==> config.mk <==
export PLATFORM = asap7
export DESIGN_NAME = cdb_arbiter
export DESIGN_NICKNAME = d
export VERILOG_FILES = /design/src/rtl/cdb_arbiter.sv
export SDC_FILE = /design/constraint.sdc
export NUM_CORES = 1
export LEC_CHECK = 0
export ABC_AREA = 0
export BUFFER_PORTS_ARGS = -buffer_cell BUFx4_ASAP7_75t_R
export CAP_MARGIN = 0
export CORE_MARGIN = 0.75
export CORE_UTILIZATION = 40
export CORNER = BC
export CTS_CLUSTER_SIZE = 10
export DETAILED_ROUTE_END_ITERATION = 16
export PLACE_DENSITY_LB_ADDON = 0.25
export RECOVER_POWER = 50
export SLEW_MARGIN = 15
export SYNTH_ARGS = -nofsm -noshare
export SYNTH_HDL_FRONTEND = slang
export SYNTH_SLANG_ARGS = --single-unit
==> constraint.sdc <==
# times in ps, capacitances in fF
create_clock -name clk -period 270 [get_ports clk]
set_input_delay 13.5 -clock clk [delete_from_list [all_inputs] [get_ports clk]]
set_output_delay 13.5 -clock clk [all_outputs]
set_load 5 [all_outputs]
==> src/rtl/cdb_arbiter.sv <==
// cdb_arbiter: Common Data Bus arbiter.
// Each functional-unit source has a 1-entry result slot. One full slot is
// broadcast per cycle on the CDB. Speculative results are dropped when a
// branch resolves as mispredicted, and are promoted to non-speculative when
// the branch resolves as correctly predicted.
// Optional build macro: CDB_FIXED_PRIO_EN selects fixed priority (lowest
// eligible index wins) instead of round-robin arbitration.
module cdb_arbiter #(
    parameter int NUM_SRC           = 4,
    parameter int BW_PROCESSOR_DATA = 32,
    parameter int BW_TAG            = 3
) (
    input  logic                                 clk,
    input  logic                                 rst_n,
    input  logic [NUM_SRC-1:0]                   i_fu_valid,
    output logic [NUM_SRC-1:0]                   o_fu_ready,
    input  logic [NUM_SRC*BW_TAG-1:0]            i_fu_tag_flatten,
    input  logic [NUM_SRC*BW_PROCESSOR_DATA-1:0] i_fu_data_flatten,
    input  logic [NUM_SRC-1:0]                   i_fu_speculation,
    input  logic                                 i_branch_valid,
    input  logic                                 i_branch_correct_prediction,
    output logic                                 o_cdb_valid,
    output logic [BW_TAG-1:0]                    o_cdb_tag,
    output logic signed [BW_PROCESSOR_DATA-1:0]  o_cdb_wdata,
    output logic [$clog2(NUM_SRC)-1:0]           o_cdb_src
);

    localparam int SRC_W = $clog2(NUM_SRC);

    logic [NUM_SRC-1:0]           slot_full;
    logic [NUM_SRC-1:0]           slot_spec;
    logic [BW_TAG-1:0]            slot_tag  [NUM_SRC];
    logic [BW_PROCESSOR_DATA-1:0] slot_data [NUM_SRC];

    logic                         flush;
    logic                         commit;
    logic [NUM_SRC-1:0]           eligible;
    logic [NUM_SRC-1:0]           granted;
    logic [NUM_SRC-1:0]           accept;
    logic                         grant_valid;
    logic [SRC_W-1:0]             grant_idx;
    logic [SRC_W-1:0]             scan_base;

    assign flush  = i_branch_valid & ~i_branch_correct_prediction;
    assign commit = i_branch_valid &  i_branch_correct_prediction;

    // A speculative slot is invisible to arbitration in the flush cycle itself.
    assign eligible   = slot_full & ~({NUM_SRC{flush}} & slot_spec);
    assign o_fu_ready = ~slot_full | granted;
    assign accept     = i_fu_valid & o_fu_ready;

`ifdef CDB_FIXED_PRIO_EN
    // Fixed priority: scanning always starts at source 0.
    assign scan_base = '0;
`else
    logic [SRC_W-1:0] rr_ptr;

    // Round-robin pointer: next scan starts just past the last granted source.
    always_ff @(posedge clk or negedge rst_n) begin
        if (!rst_n) begin
            rr_ptr <= '0;
        end else if (grant_valid) begin
            // NOTE: sequential state uses non-blocking assignments so every
            // register samples pre-edge values regardless of block ordering.
            if (grant_idx == SRC_W'(NUM_SRC - 1)) rr_ptr <= '0;
            else                                  rr_ptr <= grant_idx + SRC_W'(1);
        end
    end

    assign scan_base = rr_ptr;
`endif

    // Grant: first eligible slot scanning scan_base, scan_base+1, ... (mod NUM_SRC).
    always_comb begin
        int idx;
        // NOTE: every combinational output gets a default first so no path
        // leaves it unassigned, which would infer a latch.
        idx         = 0;
        grant_valid = 1'b0;
        grant_idx   = '0;
        granted     = '0;
        for (int k = 0; k < NUM_SRC; k++) begin
            idx = int'(scan_base) + k;
            if (idx >= NUM_SRC) idx = idx - NUM_SRC;
            if (!grant_valid && eligible[idx]) begin
                grant_valid  = 1'b1;
                grant_idx    = SRC_W'(idx);
                granted[idx] = 1'b1;
            end
        end
    end

    // Broadcast is combinational from the granted slot; zeros when idle.
    always_comb begin
        o_cdb_valid = grant_valid;
        o_cdb_tag   = '0;
        o_cdb_wdata = '0;
        o_cdb_src   = '0;
        if (grant_valid) begin
            o_cdb_tag   = slot_tag[grant_idx];
            o_cdb_wdata = slot_data[grant_idx];
            o_cdb_src   = grant_idx;
        end
    end

    // Slot occupancy and speculation bits: accept, grant, flush and commit.
    always_ff @(posedge clk or negedge rst_n) begin
        if (!rst_n) begin
            slot_full <= '0;
            slot_spec <= '0;
        end else begin
            for (int i = 0; i < NUM_SRC; i++) begin
                if (accept[i]) begin
                    // Tag 0 or a result flushed on arrival completes the
                    // handshake but leaves the slot empty.
                    slot_full[i] <= (i_fu_tag_flatten[i*BW_TAG +: BW_TAG] != '0) &&
                                    !(flush && i_fu_speculation[i]);
                    slot_spec[i] <= i_fu_speculation[i] & ~commit;
                end else begin
                    if (granted[i] || (flush && slot_spec[i])) slot_full[i] <= 1'b0;
                    if (commit) slot_spec[i] <= 1'b0;
                end
            end
        end
    end

    // Slot payload: loaded on accept only.
    // NOTE: tag/data are not reset; they are only observed while slot_full
    // is set, and slot_full itself is reset.
    always_ff @(posedge clk) begin
        for (int i = 0; i < NUM_SRC; i++) begin
            if (accept[i]) begin
                slot_tag[i]  <= i_fu_tag_flatten[i*BW_TAG +: BW_TAG];
                slot_data[i] <= i_fu_data_flatten[i*BW_PROCESSOR_DATA +: BW_PROCESSOR_DATA];
            end
        end
    end

endmodule
Yosys cells after proc, flatten, opt, wreduce, memory -nomap -nowiden
Memories as Yosys holds them, arrays and structs flattened. Cells that the tools add are included.

Multiplexer cells: 61. Magnitude comparators: 12. Divide/modulo/power cells: 0. Add/sub/neg operators: 8. Bitwise operators: 17. Multipliers: 0. Reduce and logical (&&, ||, !) cells: 42. Eq/ne operators: 1. Shifts and indexed selects: 0.

Operators with widths (number): 32-bit 2-to-1 mux (5); 32-bit by 1-bit >= comparator with 1-bit output, second input constant (4); 32-bit by 4-bit < comparator with 1-bit output, second input constant (4); 1-bit 2-to-1 mux (37); 1-bit logical AND (19); 4-bit 2-to-1 mux (4); 4-bit bitwise OR (4); 2-bit nonzero test (8); 4-bit AND (3); 2-bit 2-to-1 mux (6); 3-bit nonzero test (4); 3-bit by 3-bit subtractor with 4-bit output, second input constant (3); 3-bit >= comparator, second input constant (3); 1-bit binary-select mux with 2-bit select (4); 1-bit demux with 2-bit select (4); 4-bit inverter (2); 1-bit logical NOT (7); 2-bit by 2-bit adder with 3-bit output, second input constant (2); 1-bit AND (6); 1-bit logical OR (4); 2-bit by 3-bit subtractor with 4-bit output, second input constant (1); 2-bit by 1-bit adder with 3-bit output, second input constant (1); 2-bit by 3-bit >= comparator with 1-bit output, second input constant (1); 3-bit 2-to-1 mux (1); other kinds (3) (4).

Input port bits: 152. Latch bits: 0. Memory bits (read-only): 0. Memories kept: 2. Output and inout bits: 42. Logic and storage cells: 152. Bits in registers: 10. Memory bits (writable): 140.

Memories: slot_data (words 4, bits a word 32, rd ports 1, clocked after memory_dff 0, wr ports 4, line 33) `logic [BW_PROCESSOR_DATA-1:0] slot_data [NUM_SRC];`; slot_tag (words 4, bits a word 3, rd ports 1, clocked after memory_dff 0, wr ports 4, line 32) `logic [BW_TAG-1:0] slot_tag [NUM_SRC];`.

Longest topological paths before layout
Gate-level depths: netlist (run 1).

Word-level depth: 22. Depth in mapped cells: 11. Mapped depth without buffers: 7.

Worst setup path before layout (run 1)
Ideal clock, no wire load.

Path kind: flip-flop to output port. From: register rr_ptr[1]. To: output o_cdb_wdata[21]. Buffers on the path: 3. Data required time: 256.5 ps. Cell stages (with the launch flop): 11. Setup slack: 31.4 ps. Arrival time: 225.1 ps. Cell sequence: DFFASRHQNx1 BUFx2 NOR2x1 OA31x2 AO32x1 AO221x1 BUFx6f INVx3 BUFx3 NAND2x1 AO32x1.

Cells in the longest elaborated chain, start to end: 17. Elaborated cells between the ends (all ways): 43. Those cells by class: add/sub (7); order compare (4); mux (25); reduce/logical (6); memory (1).

RTL lines: start: declaration (line 56) `logic [SRC_W-1:0] rr_ptr;`; start signal: assignment (line 66) `else rr_ptr <= grant_idx + SRC_W'(1);`; branches (longest 16 deep; another with 3-bit by 3-bit subtractor with 4-bit output); 32-bit 2-to-1 mux (*) (line 99) `if (grant_valid) begin`; end: declaration (line 24) `output logic signed [BW_PROCESSOR_DATA-1:0] o_cdb_wdata,`.

Every way passes the cells marked *. The select of a mux whose other input is x is not followed.

Worst setup path in the final report (run 1)
From: register rr_ptr[1]. To: output o_cdb_wdata[5].

Same word-level chain as after synthesis.

==> results of run 1 <==
[worst max-delay path, cell delays in order (launching register included)]
cell and delay (ps):
DFFASRHQNx1 48, NOR2x1 10, OA31x2 22, AO32x1 22, AO221x2 31, BUFx6f 23
INVx11 10, BUFx12f 17, OAI21x1 8, AO32x1 25, BUFx6f 16
[synth_stat cells (all sizes together) (2+ instances only)]
| cell type | number |
|---|---|
| OA21 | 9 |
| DFFASRHQN | 10 |
| AND2 | 11 |
| NAND2 | 77 |
| AND4 | 2 |
| AOI22 | 2 |
| AO21 | 148 |
| AO32 | 38 |
| OAI21 | 36 |
| AOI21 | 38 |
| AND3 | 3 |
| OR3 | 4 |
| OR2 | 36 |
| DFFHQN | 140 |
| INV | 17 |
| AO31 | 4 |
| BUF | 61 |
| OR5 | 2 |
| NOR2 | 111 |
| OA31 | 4 |
[flip-flops by register name, summed over array words and instances (netlist names)]
name	cells
slot_data	128
slot_tag	12
slot_full	4
slot_spec	4
rr_ptr	2
[logic make-up (layout without fill, tap and decap cells)]
group | count (synthesis) | in the layout
AOI/OAI and AO/OA | 286 | 286
other | 1 | 10
DFF | 150 | 150
and+or+nand+nor | 247 | 248
buffers and inverters | 78 | 766
[worst paths after layout]
| path | from | end | slack [ps] |
|---|---|---|---|
| min in group asynchronous | rst_n | slot_spec[1]$_DFFE_PN0P_ | 14 |
| hold / removal | i_fu_data_flatten[53] | slot_data[1][21]$_DFFE_PP_ | 5 |
| max in group asynchronous | rst_n | rr_ptr[1]$_DFFE_PN0P_ | 241 |
| hold reg to reg | slot_data[3][3]$_DFFE_PP_ | slot_data[3][3]$_DFFE_PP_ | 52 |
| setup reg to reg | slot_full[2]$_DFFE_PN0P_ | slot_data[0][18]$_DFFE_PP_ | 6 |
| setup / recovery | rr_ptr[1]$_DFFE_PN0P_ | o_cdb_wdata[5] | -45 |
[cell type report]
cell class                      count  area share
Clock buffer                       25      0.0311
Tap cell                          118      0.0198
Tie cell                           10     0.00252
Inverter                           17     0.00570
Sequential cell                   150       0.257
Timing Repair Buffer              715       0.371
Multi-Input combinational cell    534       0.304
Timing Repair inverter              2     0.00126
Clock inverter                      7     0.00805
[routing by layer]
layer  vias up  GRT usage  share of wire
M7           -          0              0
M6           0          0              0
M5           0     0.0257          0.028
M4         109     0.0420           0.11
M3         617      0.219           0.50
M2        5142      0.247           0.36
M1        3980          -              -
[layout by cell type (no fill, tap or decap), types with 9 or more instances in the layout]
master and n:
BUFx3 33, BUFx10 16, AO21x2 31, AO21x1 117, DFFASRHQNx1 10, BUFx4 156
BUFx6f 56, OAI21x1 36, NAND2x1 76, NOR2x1 110, AOI21x1 38, DFFHQNx1 140
BUFx12f 16, OR2x2 36, INVx1 12, BUFx2 452, OA21x2 9, AO32x1 38
TIEHIx1 10
[repair_timing]
action | 4_1_cts | 5_1_grt
setup buffers | 19 | 6
pin swaps | 23 | 17
cloned | 12 | 1
gates resized for setup | 137 | 12
hold endpoints to repair | 158 | 74
hold buffers | 227 | 223
endpoints found under the setup margin | 38 | 40
[stage by stage]
stage	cells	cell area [um2]	util	setup WS, ps
after global placement	1058	126	0.490	10.7
after detailed placement	1058	126	0.490	5.76
after global routing	1578	174	0.678	-54.3
after floorplan	771	105	-	31.4
after CTS	1348	156	0.610	-42.9
final	1578	174	0.678	-45.5
==> run_results.csv, run 1 <==
group,metric,value,unit
worst_setup_path,end_kind,"primary output",
logic_synthesis,post_synth_inst_count,762,
timing,setup_viol,37,
timing,final.setup.tns,-1466,ps
cts,cts_root_buf,"BUFx4",
detailed_routing,drt_iter0_drc,208,
logic_synthesis,synth_comb_area_leader,"compound AO/OA/AOI/OAI gates",
detailed_routing,wirelength,2.98,mm
floorplanning,rows,59,
logic_synthesis,yosys_warnings,1,
logic_synthesis,ys_types,40,
detailed_routing,dr.pass1.iters,4,
cts,clk_pin_slew_worst_paths,14,ps
timing,worstMarginPinSlew,117,ps
grt,grt_pass1_wl,4.26,mm
worst_setup_path,crit_fanout,8,
logic_synthesis,synthArstFlopShare,0.0667,
detailed_routing,num_vias,9848,
timing,fin_crit_sh,1.17,
worst_setup_path,worst_ep_arrival_time,302,ps
timing,finalCriticalPeriod,315,ps
run,drv_cap,0,
logic_synthesis,yosysTopAreaCell,"DFFHQNx1",
worst_setup_path,critPathRequiredTime,257,ps
detailed_routing,wl_m3,1.48,mm
grt,grt_max_degree,40,
worst_setup_path,startpoint_type,"flop",
final_layout,synthToLayoutAreaGrowth,66.6,%
final_layout,drive_above_1_share,0.588,
detailed_routing,via_per_inst,6.24,
logic_synthesis,yosysSeqAreaShare,0.428,
grt,grt_pass1_vias,8546,
placed_design,place.gp.congestion,0.552,
worst_setup_path,r2r_cells,12,
final_layout,multi_input_comb_area,52.9,um2
floorplanning,die_area,312,um2
final_layout,diodes,0,
placed_design,portBuffers,193,
cts,cts_buffer_depth,2,
floorplanning,start_util,0.407,
hold_path,hold_path.class,"input pin to flop",
hold_path,hold_path_depth,5,
timing,rsz0062_at_grt,"yes",
placed_design,dpl.hpwl,1.78,mm
cts,cts_tree,"built",
grt,grt_use_total,0.109,
floorplanning,top_level_ports,194,
floorplanning,core_area,256,um2
final_layout,seq_area,44.6,um2
floorplanning,die_h,17.7,um
floorplanning,die_w,17.7,um
logic_synthesis,synth_simple_gate_area_frac,0.210,
logic_synthesis,synth_top_area_frac,0.391,
status,status,"finished with violations",
detailed_routing,routedWlPerCell,1.89,um
logic_synthesis,synth_compound_area_frac,0.293,
cts,cts_htree_levels,4,
logic_synthesis,ys.flop_type,"DFFHQNx1",
detailed_routing,m2_length,1.08,mm
final_layout,fillers,1176,
logic_synthesis,synthTopCellsByArea,"DFFHQNx1 39%, AO21x1 9.9%, NOR2x1 9.2%, NAND2x1 6.5%, AO32x1 4.2%",
grt,grt_overflow,0,
timing,hold_viol,0,
cts,cts_made_buffers,17,
logic_synthesis,synth.cell_area,104,um2
cts,cts_sinks,150,
timing,whs,4.65,ps
detailed_routing,dr_wl_m4,339,um
timing,fin_ws,-45.5,ps
timing,clock_skew,3.89,ps
logic_synthesis,synth-adder-area-share,0,
logic_synthesis,ys_seq_elements,150,
logic_synthesis,avgSynthCellArea,0.137,um2
timing,drv_slew,0,
detailed_routing,postRouteAntennaNets,0,
final_layout,nets,1599,
timing,fmax,3170,MHz
timing,slew_headroom,0.635,
worst_setup_path,critical_path_class,"flop to primary output",
cts,insertion_delay,62,ps
detailed_routing,route.detailed.drc,0,
logic_synthesis,synthXorXnorAreaFrac,0,
status,violations,"setup timing",
Power of run 1 is not shown: default switching activity piles up to over one toggle a cycle in this logic, so the estimate is an artifact.
==> inputs of run 2 (changes only) <==
--- a/config.mk
+++ b/config.mk
@@ -5,7 +5,7 @@
 export SDC_FILE = /design/constraint.sdc
 export NUM_CORES = 1
 export LEC_CHECK = 0
-export ABC_AREA = 0
+export ABC_AREA = 1
 export BUFFER_PORTS_ARGS = -buffer_cell BUFx4_ASAP7_75t_R
 export CAP_MARGIN = 0
 export CORE_MARGIN = 0.75
==> run 2 against run 1 <==
The flow still finishes with violations (setup timing). Global-route usage rose by 0.15 points. Fmax fell by 13%. Die area up 14%. Via count up 19%. Synthesized cell count rose by 21%. Worst hold slack got worse by 4.2 ps. Cell area grew 23%. Sequential share of layout area fell by 4.8 points.
==> run_results.csv, run 2 <==
group,metric,value,unit
placed_design,dp.cells,1326,
logic_synthesis,yosysSeqAreaShare,0.371,
detailed_routing,dr.pass1.iters,2,
final_layout,fin_util,0.714,
timing,rsz0062_at_grt,"yes",
floorplanning,start_util,0.402,
worst_setup_path,startpoint_type,"flop",
final_layout,largest_reg_flops,128,
timing,clock_skew,4.73,ps
timing,setup_viol,191,
worst_setup_path,r2r_cells,18,
final_layout,drive_above_1_share,0.574,
grt,grt_use_total,0.111,
cts,cts_htree_levels,4,
floorplanning,top_level_ports,194,
detailed_routing,postRouteAntennaNets,0,
hold_path,hold_path_depth,5,
cts,cts_tree,"built",
floorplanning,die_h,18.8,um
cts,cts_root_buf,"BUFx4",
worst_setup_path,worst-r2r-setup-slack,-52,ps
logic_synthesis,synthTopCellsByCount,"199 x OAI21x1, 160 x NOR2x1, 140 x DFFHQNx1",
floorplanning,core_area,300,um2
final_layout,layout_common_cells,"457 x BUFx2, 199 x OAI21x1, 153 x BUFx4",
hold_path,hold_start,"i_fu_data_flatten[19]",
worst_setup_path,worst_ep_arrival_time,350,ps
logic_synthesis,ys_seq_elements,150,
hold_path,hold_path_end,"slot_data[0][19]$_DFFE_PP_",
run,drv_cap,0,
final_layout,final_common_cell,"BUFx2",
status,status,"finished with violations",
logic_synthesis,avgSynthCellArea,0.131,um2
cts,cts_made_buffers,17,
grt,grt_max_degree,23,
final_layout,regMostFlops,"slot_data",
timing,drv_slew,0,
placed_design,portBuffers,193,
detailed_routing,wirelength,3.72,mm
cts,cts_buffer_depth,2,
detailed_routing,routedWlPerCell,2.00,um
final_layout,fillers,1236,
grt,grt_overflow,0,
timing,fin_ws,-93.5,ps
detailed_routing,drt_iter0_drc,120,
cts,clk_pin_slew_worst_paths,21,ps
timing,fin_crit_sh,1.35,
floorplanning,rows,64,
final_layout,diodes,0,
floorplanning,die_area,355,um2
timing,final.setup.tns,-9106,ps
worst_setup_path,critical_path_class,"flop to primary output",
logic_synthesis,synth_most_common_cell,"OAI21x1",
status,violations,"setup timing",
worst_setup_path,end_kind,"primary output",
cts,insertion_delay,64,ps
final_layout,nets,1870,
placed_design,dpl.hpwl,2.28,mm
logic_synthesis,synthArstFlopShare,0.0667,
logic_synthesis,synth_top_area_frac,0.339,
detailed_routing,num_vias,11700,
logic_synthesis,ys.flop_type,"DFFHQNx1",
logic_synthesis,post_synth_inst_count,919,
placed_design,place.gp.congestion,0.575,
timing,worstMarginPinSlew,60.3,ps
logic_synthesis,synth.cell_area,120,um2
timing,hold_viol,0,
worst_setup_path,crit_fanout,7,
hold_path,hold_path.class,"input pin to flop",
worst_setup_path,timing.rr.start,"rr_ptr[0]$_DFFE_PN0P_",
final_layout,final_cell_count_no_fill,1858,
logic_synthesis,yosysTopAreaCell,"DFFHQNx1",
detailed_routing,via_per_inst,6.30,
timing,slew_headroom,0.812,
logic_synthesis,ys_types,30,
logic_synthesis,synthTopCellsByArea,"DFFHQNx1 34%, OAI21x1 19%, NOR2x1 12%, NAND2x1 9.2%, AOI21x1 8.7%",
grt,grt_pass1_vias,10300,
timing,fmax,2750,MHz
final_layout,reg_top3,"slot_data (128), slot_tag (12)",
worst_setup_path,r2r-end,"slot_data[1][14]$_DFFE_PP_",
floorplanning,die_w,18.8,um
detailed_routing,route.detailed.drc,0,
grt,grt_pass1_wl,5.07,mm
final_layout,synthToLayoutAreaGrowth,77.8,%
cts,cts_sinks,150,
timing,finalCriticalPeriod,364,ps
logic_synthesis,yosys_warnings,1,
worst_setup_path,critPathRequiredTime,257,ps
-- run 2: cell types whose count changed after synthesis, moves of 25 or more --
cell,before,now
AO21x1,118,38
BUFx2,17,42
OR2x2,36,0
INVx1,13,39
NOR2x1,110,160
OAI21x1,36,199
NAND2x1,77,127
AO21x2,30,0
AO32x1,38,2
AOI21x1,38,90
-- run 2: area by class of cell --
type                       instances  area [um2]  area share
clock buffer                      20        4.48      0.0209
multi-input combinational        660        74.3       0.347
sequential                       150        44.6       0.209
clock inverter                    11        2.00     0.00934
inverter                          44        2.33      0.0109
timing repair buffer             835        82.0       0.383
tap                              128        3.73      0.0174
tie                               10       0.437     0.00204
-- run 2: cell families after synthesis --
family	Yosys count	share of synthesized area
compound gates	335	0.317
buf+inv	108	0.0614
flops	150	0.371
other cells	1	0.000363
simple gates	325	0.251
-- run 2: worst max path at each step --
| stage | endpoint | cells after the start | start |
|---|---|---|---|
| finish | o_cdb_wdata[20] | 16 | rr_ptr[0]$_DFFE_PN0P_ |
| global placement | o_cdb_wdata[22] | 15 | rr_ptr[0]$_DFFE_PN0P_ |
| global route | o_cdb_wdata[16] | 17 | rr_ptr[0]$_DFFE_PN0P_ |
| detailed placement | o_cdb_wdata[9] | 15 | rr_ptr[0]$_DFFE_PN0P_ |
| floorplan | o_cdb_tag[1] | 16 | rr_ptr[1]$_DFFE_PN0P_ |
| CTS | o_cdb_wdata[0] | 16 | rr_ptr[0]$_DFFE_PN0P_ |
-- run 2: through the flow --
| stage | area, um2 | setup WS (ps) | hold WS [ps] |
|---|---|---|---|
| after floorplan | 123 | -29.6 | -3.40 |
| after CTS | 191 | -90.0 | -29.4 |
| after global routing | 214 | -105 | -0.0103 |
| after global placement | 155 | -35.0 | 22.9 |
| after detailed placement | 155 | -36.4 | 22.9 |
| final | 214 | -93.5 | 0.416 |
-- run 2: worst max-delay path, cell delays in order (launching register included) --
cell and delay, ps:
DFFASRHQNx1 51, BUFx3 23, NOR2x2 10, NOR2x2 15, INVx3 12, AOI21x1 13
BUFx3 17, OAI21x1 16, NAND3x2 12, NAND2x2 17, BUFx6f 17, INVx8 9
BUFx12f 17, NOR2x1 10, OAI21x1 9, AOI21x1 13, BUFx6f 17
-- run 2: timing repair --
action | 4_1_cts | 5_1_grt
setup endpoints to repair | 191 | 191
setup buffers | 20 | 15
hold endpoints to repair | 158 | 148
hold buffers | 277 | 180
cloned | 4 | 10
pin swaps | 38 | 54
resized for setup | 155 | 145
-- run 2: layer usage --
layer,part of all wire,wire (um),vias to the layer above,global-route usage
M1,-,-,4607,-
M2,0.36,1350,6334,0.251
M3,0.54,2020,643,0.234
M4,0.071,264,123,0.0275
M5,0.024,88,0,0.0216
M6,0,0,0,0
M7,0,0,-,0
Power of run 2 is left out for the same reason.
==> inputs of run 3 (changes only) <==
--- a/config.mk
+++ b/config.mk
@@ -19,3 +19,4 @@
 export SYNTH_ARGS = -nofsm -noshare
 export SYNTH_HDL_FRONTEND = slang
 export SYNTH_SLANG_ARGS = --single-unit
+export TNS_END_PERCENT = 30
==> run 3 against run 2 <==
The flow finishes with violations (hold timing, setup timing). Critical path depth did not move. Worst setup slack got worse by 2.6 ps. Fmax down 0.72%. Non-clock buffer count fell by 9. Cell area shrank 3.0%. Core utilization is 2.1 points lower. Clock-buffer cell count decreased by 1. First-iteration DRC count is 7.5% higher. Register-to-register slack better by 13 ps. Via count fell by 0.50%.
==> run_results.csv, run 3 (synthesis gave the netlist of run 2 again) <==
group,metric,value,unit
detailed_routing,wl_m3,1.98,mm
final_layout,final_common_cell,"BUFx2",
grt,grt_use_total,0.111,
timing,fin_ws,-96.2,ps
floorplanning,start_util,0.402,
final_layout,nets,1861,
timing,rsz0062_at_grt,"yes",
placed_design,dp.cells,1326,
status,status,"finished with violations",
final_layout,layout_common_cells,"458 x BUFx2, 199 x OAI21x1, 155 x BUFx4",
placed_design,dpl.hpwl,2.22,mm
final_layout,fillers,1254,
timing,setup_viol,191,
timing,final.setup.tns,-7157,ps
worst_setup_path,end_kind,"primary output",
cts,cts_tree,"built",
detailed_routing,wirelength,3.66,mm
worst_setup_path,startpoint_type,"flop",
worst_setup_path,worst_ep_arrival_time,353,ps
detailed_routing,num_vias,11600,
final_layout,regMostFlops,"slot_data",
final_layout,reg_top3,"slot_data (128), slot_tag (12)",
final_layout,diodes,0,
detailed_routing,postRouteAntennaNets,0,
run,drv_cap,0,
detailed_routing,route.detailed.drc,0,
worst_setup_path,cpMaxStageDelayCell,"DFFASRHQNx1",
detailed_routing,routedWlPerCell,1.98,um
cts,cts_htree_levels,4,
cts,cts_made_buffers,17,
cts,cts_root_buf,"BUFx4",
floorplanning,top_level_ports,194,
hold_path,hold_path.class,"input pin to flop",
cts,cts_sinks,150,
final_layout,drive_above_1_share,0.549,
placed_design,portBuffers,193,
floorplanning,die_area,355,um2
final_layout,fin_util,0.693,
timing,fmax,2730,MHz
worst_setup_path,critPathRequiredTime,257,ps
timing,drv_slew,0,
final_layout,largest_reg_flops,128,
grt,grt_pass1_wl,5.11,mm
worst_setup_path,critical_path_class,"flop to primary output",
worst_setup_path,cp_common_cell,"NOR2x2",
grt,grt_max_degree,26,
cts,clk_pin_slew_worst_paths,19,ps
status,violations,"hold timing, setup timing",
final_layout,seq_area,44.6,um2
worst_setup_path,crit_chain,"BUFx3, NOR2x2, NOR2x2, INVx3, AOI21x1, NOR2x2, NOR2x2, NAND2x2, NAND2x2, NAND2x2, BUFx6f, BUFx12f, NOR2x1, OAI21x1, AOI21x1, BUFx6f",
floorplanning,die_h,18.8,um
cts,insertion_delay,62,ps
worst_setup_path,crit_fanout,8,
timing,fin_crit_sh,1.36,
timing,whs,-0.533,ps
final_layout,synthToLayoutAreaGrowth,72.4,%
detailed_routing,drt_iter0_drc,129,
worst_setup_path,max_stage_delay,49,ps
final_layout,final_cell_count_no_fill,1850,
timing,worstMarginPinSlew,55.4,ps
timing,clock_skew,3.85,ps
floorplanning,die_w,18.8,um
cts,cts_buffer_depth,2,
detailed_routing,via_per_inst,6.30,
timing,hold_viol,2,
detailed_routing,dr_wl_m4,287,um
timing,finalCriticalPeriod,366,ps
grt,grt_overflow,0,
floorplanning,rows,64,
final_layout,multi_input_comb_area,72.2,um2
placed_design,placed_cell_area,155,um2
timing,slew_headroom,0.827,
floorplanning,core_area,300,um2
detailed_routing,dr.pass1.iters,4,
detailed_routing,m2_length,1.28,mm
grt,grt_pass1_vias,10500,
placed_design,place.gp.congestion,0.606,
final_layout,fin_area,208,um2
-- run 3: timing repair --
item                       CTS  global route
hold buffers               277           180
setup buffers               16             9
cloned                       9             4
pin swaps                   39            60
setup endpoints to repair  191           192
hold endpoints to repair   158           148
resized for setup          144            70
-- run 3: worst max-delay path, delay by kind of cell, from the launching register on --
family | cells | cell delay, ps
buffers and inverters | 5 | 89
flip-flops | 1 | 49
AO/OA/AOI/OAI | 3 | 39
AND/OR/NAND/NOR | 8 | 106
-- run 3: routing by layer --
| metal | track usage | up-vias |
|---|---|---|
| M1 | - | 4590 |
| M2 | 0.249 | 6229 |
| M3 | 0.233 | 685 |
| M4 | 0.0275 | 143 |
| M5 | 0.0281 | 2 |
| M6 | 0 | 0 |
| M7 | 0 | - |
-- run 3: final timing paths --
path | slack (ps) | endpoint | from | cells past startpoint
worst min register to register | 36 | slot_data[3][11]$_DFFE_PP_ | slot_data[3][11]$_DFFE_PP_ | 1
min in group asynchronous | 13 | slot_spec[3]$_DFFE_PN0P_ | rst_n | 6
max in group asynchronous | 240 | rr_ptr[0]$_DFFE_PN0P_ | rst_n | 6
worst min-delay path | -0.5 | slot_data[1][23]$_DFFE_PP_ | i_fu_data_flatten[55] | 6
worst max register to register | -39 | slot_data[1][21]$_DFFE_PP_ | rr_ptr[0]$_DFFE_PN0P_ | 17
worst max-delay path | -96 | o_cdb_wdata[18] | rr_ptr[0]$_DFFE_PN0P_ | 16
-- run 3: layout make-up --
class | instances | area share
Timing Repair Buffer | 826 | 0.372
Clock inverter | 13 | 0.0151
Clock buffer | 19 | 0.0187
Sequential cell | 150 | 0.215
Tap cell | 128 | 0.0180
Tie cell | 10 | 0.00211
Multi-Input combinational cell | 660 | 0.348
Inverter | 44 | 0.0109
-- run 3: metrics by stage --
step	hold WS [ps]	worst slack [ps]
detailed placement	23.1	-30.6
global placement	23.1	-29.6
global route	-2.97	-109
CTS	-28.5	-89.4
finish	-0.533	-96.2
floorplan	-3.40	-29.6
Power of run 3 is left out for the same reason.
